<file path="src/rtl/inst_fetch_unit.sv">
`default_nettype none
// ============================================================================
// Module   : inst_fetch_unit
// Purpose  : riscv32 instruction fetch front-end. Issues ROM reads under a
//            credit rule, captures the 1-cycle ROM response, buffers
//            {pc, inst} in a small FIFO and serves decode via valid/ready.
//            A redirect flushes the buffer and restarts fetch.
// Revision : 1.0 - initial release
// ============================================================================
module inst_fetch_unit #(
  parameter logic [31:0] RESET_PC   = 32'h0000_0000,
  parameter int          FIFO_DEPTH = 4
) (
  input  logic        clk,
  input  logic        rstn,
  input  logic        fetch_en,
  output logic        rom_rx_valid,
  output logic [31:0] rom_rx_addr,
  input  logic        rom_tx_valid,
  input  logic [31:0] rom_tx_data,
  input  logic        redirect_valid,
  input  logic [31:0] redirect_pc,
  output logic        if_valid,
  input  logic        if_ready,
  output logic [31:0] if_inst,
  output logic [31:0] if_pc
);

  localparam int          PW         = $clog2(FIFO_DEPTH);
  localparam int          CW         = PW + 1;
  localparam logic [CW:0] c_depth    = (CW+1)'(FIFO_DEPTH);
  localparam logic [CW-1:0] c_full   = CW'(FIFO_DEPTH);
  localparam logic [31:0] c_nop      = 32'h0000_0013;

  logic          r_alive;
  logic [31:0]   r_pc;
  logic          r_inflight;
  logic [31:0]   r_inflight_pc;
  logic [CW-1:0] r_count;
  logic [PW-1:0] r_wr_ptr;
  logic [PW-1:0] r_rd_ptr;
  logic [31:0]   r_mem_pc   [FIFO_DEPTH];
  logic [31:0]   r_mem_inst [FIFO_DEPTH];

  logic          w_issue;
  logic          w_capture;
  logic          w_push;
  logic          w_pop;
  logic          w_not_empty;
  logic [CW:0]   w_occupancy;

  // Buffered entries plus the outstanding response must never exceed the FIFO.
  assign w_occupancy  = {1'b0, r_count} + {{CW{1'b0}}, r_inflight};
  assign w_issue      = r_alive & fetch_en & ~redirect_valid & (w_occupancy < c_depth);
  // rom_tx_valid is sticky, so only our own outstanding request qualifies it.
  assign w_capture    = r_inflight & rom_tx_valid;
  assign w_push       = w_capture & ~redirect_valid;
  assign w_not_empty  = (r_count != '0);
  assign w_pop        = if_valid & if_ready;

  assign rom_rx_valid = w_issue;
  assign rom_rx_addr  = r_pc;
  assign if_valid     = w_not_empty & ~redirect_valid;
  assign if_inst      = w_not_empty ? r_mem_inst[r_rd_ptr] : c_nop;
  assign if_pc        = w_not_empty ? r_mem_pc[r_rd_ptr]   : 32'h0000_0000;

  // Fetch PC, outstanding-request tracking and the start-up gate.
  always_ff @(posedge clk or negedge rstn) begin
    if (!rstn) begin
      r_alive       <= 1'b0;
      r_pc          <= RESET_PC;
      r_inflight    <= 1'b0;
      r_inflight_pc <= 32'h0000_0000;
    end else begin
      r_alive    <= 1'b1;
      r_inflight <= w_issue;
      if (redirect_valid) begin
        r_pc <= redirect_pc & 32'hFFFF_FFFC;
      end else if (w_issue) begin
        r_pc          <= r_pc + 32'd4;
        r_inflight_pc <= r_pc;
      end
    end
  end

  // FIFO pointers and occupancy; a redirect flush takes priority over push.
  always_ff @(posedge clk or negedge rstn) begin
    if (!rstn) begin
      r_count  <= '0;
      r_wr_ptr <= '0;
      r_rd_ptr <= '0;
    end else if (redirect_valid) begin
      r_count  <= '0;
      r_wr_ptr <= '0;
      r_rd_ptr <= '0;
    end else begin
      if (w_push) r_wr_ptr <= r_wr_ptr + 1'b1;
      if (w_pop)  r_rd_ptr <= r_rd_ptr + 1'b1;
      case ({w_push, w_pop})
        2'b10:   r_count <= r_count + 1'b1;
        2'b01:   r_count <= r_count - 1'b1;
        default: r_count <= r_count;
      endcase
    end
  end

  // FIFO storage; contents are only observed while count is non-zero.
  always_ff @(posedge clk) begin
    if (w_push) begin
      r_mem_pc[r_wr_ptr]   <= r_inflight_pc;
      r_mem_inst[r_wr_ptr] <= rom_tx_data;
    end
  end

  // The credit rule must make a push into a full buffer impossible.
  a_no_push_when_full: assert property (@(posedge clk) disable iff (!rstn)
    !(w_push && (r_count == c_full)));

endmodule
`default_nettype wire

</file>
<file path="config.mk">
export PLATFORM = ihp-sg13g2
export DESIGN_NAME = inst_fetch_unit
export DESIGN_NICKNAME = d
export VERILOG_FILES = /design/src/rtl/inst_fetch_unit.sv
export SDC_FILE = /design/constraint.sdc
export NUM_CORES = 1
export LEC_CHECK = 0
export BUFFER_PORTS_ARGS = -buffer_cell sg13g2_buf_4
export CAP_MARGIN = 20
export CORE_ASPECT_RATIO = 1.1
export CORE_MARGIN = 20
export CORE_UTILIZATION = 58
export DETAILED_ROUTE_END_ITERATION = 8
export PLACE_DENSITY = 0.82
export SYNTH_ARGS = -nofsm -noshare
export SYNTH_HDL_FRONTEND = slang
export SYNTH_SLANG_ARGS = --single-unit
</file>
<file path="constraint.sdc">
create_clock -name clk -period 1.7 [get_ports clk]
set_input_delay 0.34 -clock clk [delete_from_list [all_inputs] [get_ports clk]]
set_output_delay 0.34 -clock clk [all_outputs]
set_load 0.02 [all_outputs]
</file>
Word-level counts from Yosys, hierarchy flattened:

Memory sizes are Yosys's and may differ from the RTL's.
Cells that the tools add are included.

* register bits: 73
* memory bits (writable): 256
* input bits: 70
* output and inout port bits: 98
* logic and storage cells: 44
* memories: 2

* add/sub/neg operators: 6
* order comparisons: 1
* eq/ne operators: 2
* multiplexer cells: 12
* bitwise logic cells: 8
* reduce and logical (&&, ||, !) cells: 6

Memory list
* r_mem_inst: words 4, width 32, read ports 1, clocked after Yosys merged registers in 0, wr ports 1, RTL line 43 `logic [31:0] r_mem_inst [FIFO_DEPTH];`
* r_mem_pc: words 4, width 32, read ports 1, clocked after Yosys merged registers in 0, wr ports 1, RTL line 42 `logic [31:0] r_mem_pc [FIFO_DEPTH];`

Operators with widths (count)
* two-way mux 32 bit: 4
* adder 32 x 3 -> 32 bit, second input constant: 1
* two-way mux 2 bit: 4
* bitwise AND 1 bit: 7
* one-hot mux 3 bit (2 select lines): 1
* nonzero test 2 bit: 3
* nonzero test 3 bit: 2
* adder 2 x 1 -> 2 bit, second input constant: 2
* adder 3 x 1 -> 4 bit: 1
* < comparator 4 x 3 -> 1 bit, second input constant: 1
* adder 3 x 1 -> 3 bit, second input constant: 1
* two-way mux 3 bit: 1
* subtractor 3 x 1 -> 3 bit, second input constant: 1
* equality test 2 x 1 -> 1 bit, second input constant: 1
* equality test 2 bit, second input constant: 1
* two-way mux 1 bit: 2
* AND reduction 2 bit: 1
* inverter 1 bit: 1

Depth between registers and ports, before layout:

Gate-level depths: netlist (run 1).

* word-level depth: 6
* gate-level depth with buffers: 9
* depth with buffers taken out: 6

Worst setup path before layout (run 1):

OpenSTA, ideal clock, no wires.

* kind: register to output
* start: register r_rd_ptr[0]
* end: output port if_pc[26]
* arrival: 1.007 ns
* data required time: 1.360 ns
* setup slack: 0.353 ns
* cell stages (with the launch flop): 5
* buffers on the path: 2
* path through: dfrbpq_1 buf_2 buf_1 mux4_1 nor2b_1

* longest elaborated chain between the ends: 2

RTL lines
* start, declared: RTL line 41 `logic [PW-1:0] r_rd_ptr;`
* start signal, assigned: RTL line 98 `if (w_pop) r_rd_ptr <= r_rd_ptr + 1'b1;`
* memory read (4 x 32 bit)
* two-way mux 32 bit: RTL line 65 `assign if_pc = w_not_empty ? r_mem_pc[r_rd_ptr] : 32'h0000_0000;`
* end, declared: RTL line 26 `output logic [31:0] if_pc`

No other way between the ends.

Worst setup path after layout (run 1):

* start: register r_rd_ptr[1]
* end: output port if_inst[1]

* longest elaborated chain between the ends: 2

RTL lines
* memory read (4 x 32 bit)
* two-way mux 32 bit: RTL line 64 `assign if_inst = w_not_empty ? r_mem_inst[r_rd_ptr] : c_nop;`
* end, declared: RTL line 25 `output logic [31:0] if_inst,`

No other way between the ends.

==> results of run 1 <==
-- power groups by stage --
stage / Sequential [mW] / Combinational [mW] / Clock [mW]
2_1_floorplan: 11.3 / 1.08 / 0
3_3_place_gp: 11.4 / 1.50 / 0
3_5_place_dp: 11.4 / 1.53 / 0
4_1_cts: 11.3 / 1.55 / 5.95
5_1_grt: 11.4 / 1.67 / 6.18
6_report: 11.3 / 1.55 / 5.90
-- layout make-up --
type / count / share of cell area
clock buffers: 50 / 0.0616
inverters: 24 / 0.00409
multi-input cells: 625 / 0.300
flip-flops and latches: 317 / 0.467
tie cells: 253 / 0.0552
repair buffers: 288 / 0.112
-- layout by cell type, fill, tap and decap left out, types with 11 or more instances in the layout --
cell type,n
buf_8,29
inv_1,23
o21ai_1,41
tiehi,249
nand3_1,16
nand4_1,12
dfrbpq_1,315
buf_16,40
nor2b_1,62
nand2_1,49
buf_4,177
nor2_1,27
a22oi_1,20
mux2_1,265
buf_1,63
nor3_1,11
buf_2,29
mux4_1,62
-- kinds of logic after synthesis --
kind of cell / Yosys count
other: 2
multiplexers: 327
AO/OA/AOI/OAI: 75
XOR/XNOR: 6
flip-flops: 317
AND/OR/NAND/NOR: 217
buffers and inverters: 110
-- per-layer routing --
metal | vias up | wire, um | GRT usage
Metal5 | - | 0 | 0
Metal4 | 0 | 998 | 0.00223
Metal3 | 154 | 20400 | 0.151
Metal2 | 4102 | 25700 | 0.241
Metal1 | 4886 | - | -
-- cell usage after synthesis (3+ instances only) --
master / n
a221oi_1: 3
nor3_1: 12
nor4_2: 4
dfrbpq_1: 317
nand3b_1: 5
a21oi_1: 9
inv_1: 23
buf_1: 32
nor2_1: 27
or2_1: 3
buf_2: 32
nor2b_1: 62
nand4_1: 12
mux2_1: 265
xor2_1: 4
a22oi_1: 20
nand2b_1: 8
mux4_1: 62
buf_8: 4
and4_1: 3
buf_4: 18
and2_1: 4
nand3_1: 16
o21ai_1: 41
nand2_1: 49
-- sequential cells by signal, summed over array words and instances, names as in the netlist --
register,cells
r_alive,1
r_count,3
r_inflight,1
r_inflight_pc,30
r_mem_inst,128
r_mem_pc,120
r_rd_ptr,2
r_wr_ptr,2
rom_rx_addr,30
-- how the worst min path moves through the flow --
stage,cells past startpoint,start,to,slack [ns]
4_1_cts,2,redirect_valid,r_wr_ptr[1],0.18
2_1_floorplan,2,r_inflight_pc[10],r_inflight_pc[10],0.29
6_report,3,redirect_pc[2],rom_rx_addr[2],0.20
3_3_place_gp,1,r_mem_pc[0][7],r_mem_pc[0][7],0.31
5_1_grt,2,redirect_valid,r_rd_ptr[0],0.17
3_5_place_dp,1,r_mem_pc[2][31],r_mem_pc[2][31],0.31
-- per-stage QoR --
stage | instances | setup TNS (ns) | setup slack [ns] | hold slack (ns)
4_1_cts | 1557 | -0.00448 | -0.00448 | 0.177
5_1_grt | 1557 | -0.0108 | -0.00802 | 0.174
6_report | 1557 | 0 | 0.100 | 0.200
2_1_floorplan | 1305 | 0 | 0.353 | 0.292
3_5_place_dp | 1507 | 0 | 0.0765 | 0.309
3_3_place_gp | 1507 | 0 | 0.124 | 0.308
-- what timing repair did --
action / in CTS / in global routing
endpoints found under the setup margin: 30 / 39
gates resized for setup: 10 / 8
hold endpoints to repair: 0 / 0
-- worst max-delay path, stage by stage (launching register included) --
cell,delay [ns]
dfrbpq_2,0.23
buf_4,0.15
buf_4,0.15
mux4_1,0.23
or2_1,0.10
buf_4,0.09
==> impl_metrics.env, run 1 <==
export IMPL_status="completed"
export IMPL_wire_per_inst_um=30.2
export IMPL_grt_util_all_layers=0.0961
export IMPL_routed_wl_mm=47.1
export IMPL_regArea_um2=15500
export IMPL_synth_compound_area_share=0.0279
export IMPL_synth_comb_area_leader="multiplexers"
export IMPL_die_area_um2=64500
export IMPL_p_switching_mw=2.97
export IMPL_clkTransAtPathRegs_ns=0.03
export IMPL_die_h_um=264
export IMPL_synth_xor_area_frac=0.00328
export IMPL_worstPathArrival_ns=1.26
export IMPL_vias=9142
export IMPL_fillers=1674
export IMPL_ctsHoldBuffers=0
export IMPL_avgSynthCellArea_um2=25.2
export IMPL_synthCells=1054
export IMPL_critPathCapture="if_inst[1]"
export IMPL_switching_share=0.158
export IMPL_grt_max_degree=9
export IMPL_reg2reg_to="rom_rx_addr[29]"
export IMPL_multiInputGateArea_um2=9990
export IMPL_max_cap_viol_count=0
export IMPL_postCtsSetupBuffers=0
export IMPL_reg2reg_depth=6
export IMPL_area_growth_synth_to_final_pct=25.4
export IMPL_rsz0062_at_grt="true"
export IMPL_ios=168
export IMPL_finalCritPeriodShare=0.941
export IMPL_via_per_inst=5.87
export IMPL_cts_tree="built"
export IMPL_drc_errors=0
export IMPL_worst_pin_slew_ns=0.321
export IMPL_setup_viol=0
export IMPL_dr_pass1_iters=5
export IMPL_synthFlopType="dfrbpq_1"
export IMPL_hold_viol=0
export IMPL_placed_area_um2=31100
export IMPL_leakagePower_nw=989
export IMPL_first_global_vias=10100
export IMPL_nNetsFinal=1628
export IMPL_cts_buffer_depth=3
export IMPL_post_dp_hpwl_mm=36.7
export IMPL_yosysWarnings=1
export IMPL_overflow=0
export IMPL_setup_worst_path_end_class="output pin"
export IMPL_synth_simple_gate_area_frac=0.0749
export IMPL_seq_power_share=0.603
export IMPL_finalInstanceArea_um2=33300
export IMPL_start_util=0.595
export IMPL_cts_htree_levels=3
export IMPL_ys_ff_latch=317
export IMPL_drt_initial_drc_count=467
export IMPL_cts_sinks=317
export IMPL_r2r_slack_ns=0.22
export IMPL_slew_viol_final=0
export IMPL_utilization=0.746
export IMPL_dieWidth_um=244
export IMPL_clockPowerShare=0.314
export IMPL_synth_cell_area_um2=26500
export IMPL_detail_route_antenna_nets=0
export IMPL_drive_above_1_share=0.187
export IMPL_comb_power_share=0.083
export IMPL_reg2reg_from="rom_rx_addr[3]"
export IMPL_start_kind="flop"
export IMPL_tap_cells=0
export IMPL_required_ns=1.36
export IMPL_yosysSeqAreaShare=0.585
export IMPL_synth_area_leader_cell="dfrbpq_1"
export IMPL_p_total_mw=18.8
export IMPL_antenna_found_initial=0
export IMPL_hold_path_class="in2reg"
export IMPL_crit_type="reg2out"
export IMPL_finalClockSkew_ns=0.00613
export IMPL_synth_cell_types=39
export IMPL_core_area_um2=44600
export IMPL_slew_headroom=0.872
export IMPL_grt_pass1_wl_mm=72.4
export IMPL_worst_path_max_fanout=7
export IMPL_io_buffers=161
export IMPL_synth_top_area_share=0.585
export IMPL_startpoint="r_rd_ptr[1]"
export IMPL_clock_latency_ns=0.30
export IMPL_fmax_mhz=625
export IMPL_num_rows=58
export IMPL_drv_fanout=0
export IMPL_internal_power_mw=15.8
export IMPL_period_needed_ns=1.60
export IMPL_diodes=0
export IMPL_gp_congestion=0.548
export IMPL_synthTopCellsByArea="dfrbpq_1, mux2_1, mux4_1, nor2b_1, o21ai_1"
export IMPL_peakVddDrop_v=0.0134
export IMPL_power_density_nw_per_um2=564
export IMPL_cts_buffers=49
export IMPL_synth_area_mux_share=0.270
export IMPL_root_buffer="buf_8"
(Power assumes the default switching activity.)
==> run 2, diff against run 1 <==
CORE_UTILIZATION = 53   (was 58)
PLACE_DENSITY = 0.79   (was 0.82)
clock period = 1.4 ns   (was 1.7 ns; I/O delays follow)
==> run 2 against run 1 <==
The flow now finishes with violations (setup timing). Die area grew 7.9%. Worst hold slack worse by 0.050 ns. Sequential power is 21% higher. Critical endpoint is now if_pc[7]. Design area rose by 4.3%. Global-route usage is 0.77 points lower. Clock power up 22%. Critical path depth stayed put. Via count grew 0.75%. Core utilization down 3.9 points. Sequential share of layout area decreased by 1.9 points. Non-clock buffer count grew 48. Clock skew grew 0.0028 ns.
==> impl_metrics.env, run 2 (synthesis results as in run 1) <==
export IMPL_post_dp_hpwl_mm=36.4
export IMPL_core_area_um2=49100
export IMPL_violations="setup timing"
export IMPL_dieWidth_um=253
export IMPL_die_h_um=275
export IMPL_finalCritPeriodShare=1.08
export IMPL_ios=168
export IMPL_peakVddDrop_v=0.00600
export IMPL_grt_max_degree=9
export IMPL_largest_reg_flops=128
export IMPL_worst_slack_ns=-0.110
export IMPL_routed_wl_mm=47.8
export IMPL_comb_power_share=0.091
export IMPL_placed_cells=1527
export IMPL_grt_util_all_layers=0.0884
export IMPL_hold_path_class="in2reg"
export IMPL_num_rows=61
export IMPL_antenna_found_initial=0
export IMPL_power_density_nw_per_um2=662
export IMPL_rsz0062_at_grt="true"
export IMPL_internal_power_mw=19.4
export IMPL_utilization=0.707
export IMPL_detail_route_antenna_nets=0
export IMPL_dr_pass1_iters=4
export IMPL_drv_fanout=0
export IMPL_vias=9211
export IMPL_period_needed_ns=1.51
export IMPL_die_area_um2=69600
export IMPL_worstPathArrival_ns=1.23
export IMPL_crit_type="reg2out"
export IMPL_via_per_inst=5.74
export IMPL_start_kind="flop"
export IMPL_grt_pass1_wl_mm=73.5
export IMPL_cts_sinks=317
export IMPL_seq_power_share=0.597
export IMPL_worst_path_max_fanout=7
export IMPL_metal3_length_mm=20.9
export IMPL_clkTransAtPathRegs_ns=0.03
export IMPL_cts_tree="built"
export IMPL_instances_no_fill=1605
export IMPL_p_switching_mw=3.64
export IMPL_drc_errors=0
export IMPL_finalClockSkew_ns=0.00889
export IMPL_setup_worst_path_end_class="output pin"
export IMPL_cts_htree_levels=3
export IMPL_multiInputGateArea_um2=10100
export IMPL_switching_share=0.158
export IMPL_largestRegisters="r_mem_inst: 128 flops, r_mem_pc: 120 flops"
export IMPL_cts_buffer_depth=3
export IMPL_fmax_mhz=662
export IMPL_slew_headroom=0.898
export IMPL_root_buffer="buf_8"
export IMPL_cts_buffers=49
export IMPL_leakagePower_nw=1210
export IMPL_slew_viol_final=0
export IMPL_worst_pin_slew_ns=0.256
export IMPL_clockPowerShare=0.312
export IMPL_final_cell_mix="dfrbpq_1, mux2_1, tiehi, buf_4, buf_1"
export IMPL_hold_viol=0
export IMPL_top_register="r_mem_inst"
export IMPL_max_cap_viol_count=0
export IMPL_setup_viol=71
export IMPL_drt_initial_drc_count=259
export IMPL_first_global_vias=10300
export IMPL_area_growth_synth_to_final_pct=30.8
export IMPL_drt_metal2_wl_mm=26.5
export IMPL_io_buffers=161
export IMPL_tap_cells=0
export IMPL_regArea_um2=15500
export IMPL_tns_ns=-4.81
export IMPL_wire_per_inst_um=29.8
export IMPL_nNetsFinal=1676
export IMPL_status="complete, but fails checks"
export IMPL_final_common_cell="dfrbpq_1"
export IMPL_overflow=0
export IMPL_gp_congestion=0.538
export IMPL_drive_above_1_share=0.230
export IMPL_start_util=0.540
export IMPL_required_ns=1.12
export IMPL_fillers=1988
export IMPL_dpl_worst_slack_ns=-0.0702
export IMPL_wl_metal4_um=358
export IMPL_diodes=0
export IMPL_clock_latency_ns=0.30
-- run 2: changes by cell type in the layout (fill, tap and decap cells not counted), sizes merged --
cell	change
buf	+48
-- run 2: critical path, stage by stage, from the launching register on --
cell	delay, ns
dfrbpq_2	0.28
buf_16	0.13
buf_4	0.10
mux4_1	0.25
nor2b_1	0.09
buf_4	0.08
-- run 2: layout make-up --
class	instances	share of cell area
flip-flops and latches	317	0.447
multi-input cells	625	0.292
repair buffers	336	0.145
clock buffers	50	0.0590
tie cells	253	0.0529
inverters	24	0.00413
-- run 2: final timing paths --
| check | from | endpoint | slack (ns) | cells past startpoint |
|---|---|---|---|---|
| max in group asynchronous | rstn | r_rd_ptr[1] | 0.78 | 3 |
| min in group asynchronous | rstn | r_inflight_pc[23] | 0.17 | 1 |
| max | r_rd_ptr[0] | if_pc[7] | -0.11 | 5 |
| min reg2reg | r_mem_inst[0][28] | r_mem_inst[0][28] | 0.31 | 1 |
| max reg2reg | r_count[1] | rom_rx_addr[7] | -0.03 | 11 |
| min | redirect_pc[12] | rom_rx_addr[12] | 0.15 | 3 |
-- run 2: power groups by stage --
stage / registers (mW) / clock network [mW] / logic [mW]
after global placement: 13.8 / 0 / 1.88
final: 13.7 / 7.18 / 2.09
after detailed placement: 13.8 / 0 / 1.91
after global routing: 13.8 / 7.52 / 2.23
after CTS: 13.7 / 7.25 / 2.02
after floorplan: 13.7 / 0 / 1.31
-- run 2: through the flow --
stage	cell area (um2)	total power, mW	hold slack, ns
2_1_floorplan	28400	15.0	0.292
5_1_grt	34700	23.6	0.124
4_1_cts	34300	23.0	0.125
3_5_place_dp	31700	15.7	0.309
6_report	34700	23.0	0.150
3_3_place_gp	31700	15.7	0.308
-- run 2: what timing repair did --
action	4_1_cts	5_1_grt
hold buffers	0	0
gates resized for setup	60	41
setup endpoints to repair	64	104
pin swaps	1	4
setup buffers	9	21
-- run 2: layer usage --
metal   vias up  part of all wire  GRT usage
Metal2     4171              0.56      0.219
Metal5        -          0.000084          0
Metal3       80              0.44      0.143
Metal4        2            0.0075   0.000124
Metal1     4958                 -          -
==> run 3, diff against run 2 <==
clock period = 1.3 ns   (was 1.4 ns; I/O delays follow)
==> run 3 against run 2 <==
The run still ends with setup timing unresolved. Combinational power increased by 10%. Worst hold slack got worse by 0.022 ns. Via count increased by 1.4%. Clock skew decreased by 0.0039 ns. Die area unchanged. Core utilization increased by 0.82 points. Critical path type is now reg2reg.
==> impl_metrics.env, run 3 (synthesis results as in run 1) <==
export IMPL_status="complete, but fails checks"
export IMPL_violations="setup timing"
export IMPL_worst_pin_slew_ns=0.262
export IMPL_cts_sinks=317
export IMPL_metal3_length_mm=21.1
export IMPL_cts_htree_levels=3
export IMPL_hold_path_class="in2reg"
export IMPL_num_rows=61
export IMPL_slew_headroom=0.896
export IMPL_leakagePower_nw=1190
export IMPL_vias=9340
export IMPL_max_cap_viol_count=0
export IMPL_die_h_um=275
export IMPL_tns_ns=-5.23
export IMPL_period_needed_ns=1.54
export IMPL_start_util=0.540
export IMPL_tap_cells=0
export IMPL_final_cell_mix="dfrbpq_1, mux2_1, tiehi, buf_4, buf_8"
export IMPL_rsz0062_at_grt="true"
export IMPL_diodes=0
export IMPL_utilization=0.715
export IMPL_worst_slack_ns=-0.240
export IMPL_dieWidth_um=253
export IMPL_whs_ns=0.128
export IMPL_finalCritPeriodShare=1.18
export IMPL_routed_wl_mm=48.8
export IMPL_core_area_um2=49100
export IMPL_root_buffer="buf_8"
export IMPL_grt_pass1_wl_mm=74.6
export IMPL_drc_errors=0
export IMPL_first_global_vias=10300
export IMPL_setup_worst_path_end_class="flop"
export IMPL_post_dp_hpwl_mm=36.9
export IMPL_fmax_mhz=649
export IMPL_crit_type="reg2reg"
export IMPL_clock_latency_ns=0.30
export IMPL_start_kind="flop"
export IMPL_detail_route_antenna_nets=0
export IMPL_clkTransAtPathRegs_ns=0.02
export IMPL_worst_path_max_fanout=4
export IMPL_peakVddDrop_v=0.0134
export IMPL_gp_congestion=0.538
export IMPL_drive_above_1_share=0.241
export IMPL_setup_viol=63
export IMPL_worstPathArrival_ns=1.69
export IMPL_power_density_nw_per_um2=706
export IMPL_drv_fanout=0
export IMPL_grt_util_all_layers=0.0903
export IMPL_cts_buffers=49
export IMPL_top_register="r_mem_inst"
export IMPL_largest_reg_flops=128
export IMPL_required_ns=1.45
export IMPL_nNetsFinal=1686
export IMPL_via_per_inst=5.78
export IMPL_hold_viol=0
export IMPL_dpl_worst_slack_ns=-0.0560
export IMPL_wire_per_inst_um=30.2
export IMPL_dr_pass1_iters=5
export IMPL_largestRegisters="r_mem_inst: 128 flops, r_mem_pc: 120 flops"
export IMPL_p_total_mw=24.8
export IMPL_drt_initial_drc_count=353
export IMPL_final_common_cell="dfrbpq_1"
export IMPL_area_growth_synth_to_final_pct=32.4
export IMPL_cts_tree="built"
export IMPL_drt_metal2_wl_mm=27.1
export IMPL_fillers=2003
export IMPL_slew_viol_final=0
export IMPL_ios=168
export IMPL_wl_metal4_um=615
export IMPL_grt_max_degree=9
export IMPL_antenna_found_initial=0
export IMPL_die_area_um2=69600
export IMPL_io_buffers=161
export IMPL_overflow=0
export IMPL_finalClockSkew_ns=0.00497
export IMPL_cts_buffer_depth=3
run 3: cell type report:
cell class                      instances  area (um2)  area share
Tie cell                              253        1840      0.0523
Clock buffer                           50        2050      0.0584
Multi-Input combinational cell        625       10200       0.290
Timing Repair Buffer                  346        5370       0.153
Inverter                               24         143     0.00408
Sequential cell                       317       15500       0.442
run 3: final timing paths:
path / start / endpoint / slack [ns] / depth (start not counted)
max: r_count[2] / r_count[2] / -0.24 / 16
max reg2reg: r_count[2] / r_count[2] / -0.24 / 16
min in group asynchronous: rstn / rom_rx_addr[26] / 0.18 / 1
min reg2reg: r_mem_inst[1][27] / r_mem_inst[1][27] / 0.31 / 1
max in group asynchronous: rstn / r_inflight_pc[16] / 0.72 / 3
min: redirect_pc[12] / rom_rx_addr[12] / 0.13 / 3
run 3: worst max-delay path, cell delays in order, from the launching register on:
cell      delay (ns)
dfrbpq_2        0.20
buf_1           0.07
buf_1           0.06
buf_1           0.06
buf_1           0.06
buf_1           0.06
buf_1           0.07
buf_1           0.07
buf_1           0.07
buf_1           0.07
buf_1           0.07
buf_1           0.08
buf_1           0.08
buf_1           0.09
nand3_1         0.08
o21ai_1         0.11
a221oi_1        0.08
run 3: layer usage:
| layer | vias up | share of wire | GRT usage |
|---|---|---|---|
| Metal1 | 5003 | - | - |
| Metal4 | 2 | 0.013 | 0 |
| Metal3 | 105 | 0.43 | 0.144 |
| Metal2 | 4230 | 0.56 | 0.226 |
| Metal5 | - | 0.00010 | 0 |
run 3: metrics by stage:
| step | instances | cell area [um2] |
|---|---|---|
| finish | 1615 | 35100 |
| floorplan | 1305 | 28400 |
| detailed placement | 1538 | 32000 |
| global route | 1615 | 35100 |
| global placement | 1538 | 32000 |
| CTS | 1598 | 34700 |
run 3: where the power goes:
group	switching, mW	internal [mW]
combinational	0.778	1.52
clock	2.72	5.02
sequential	0.431	14.3
run 3: what timing repair did:
item                                    in CTS  in global routing
gates resized for setup                     83                 50
hold buffers                                 0                  0
endpoints found under the setup margin      67                115
setup buffers                               12                 18
pin swaps                                    3                 10
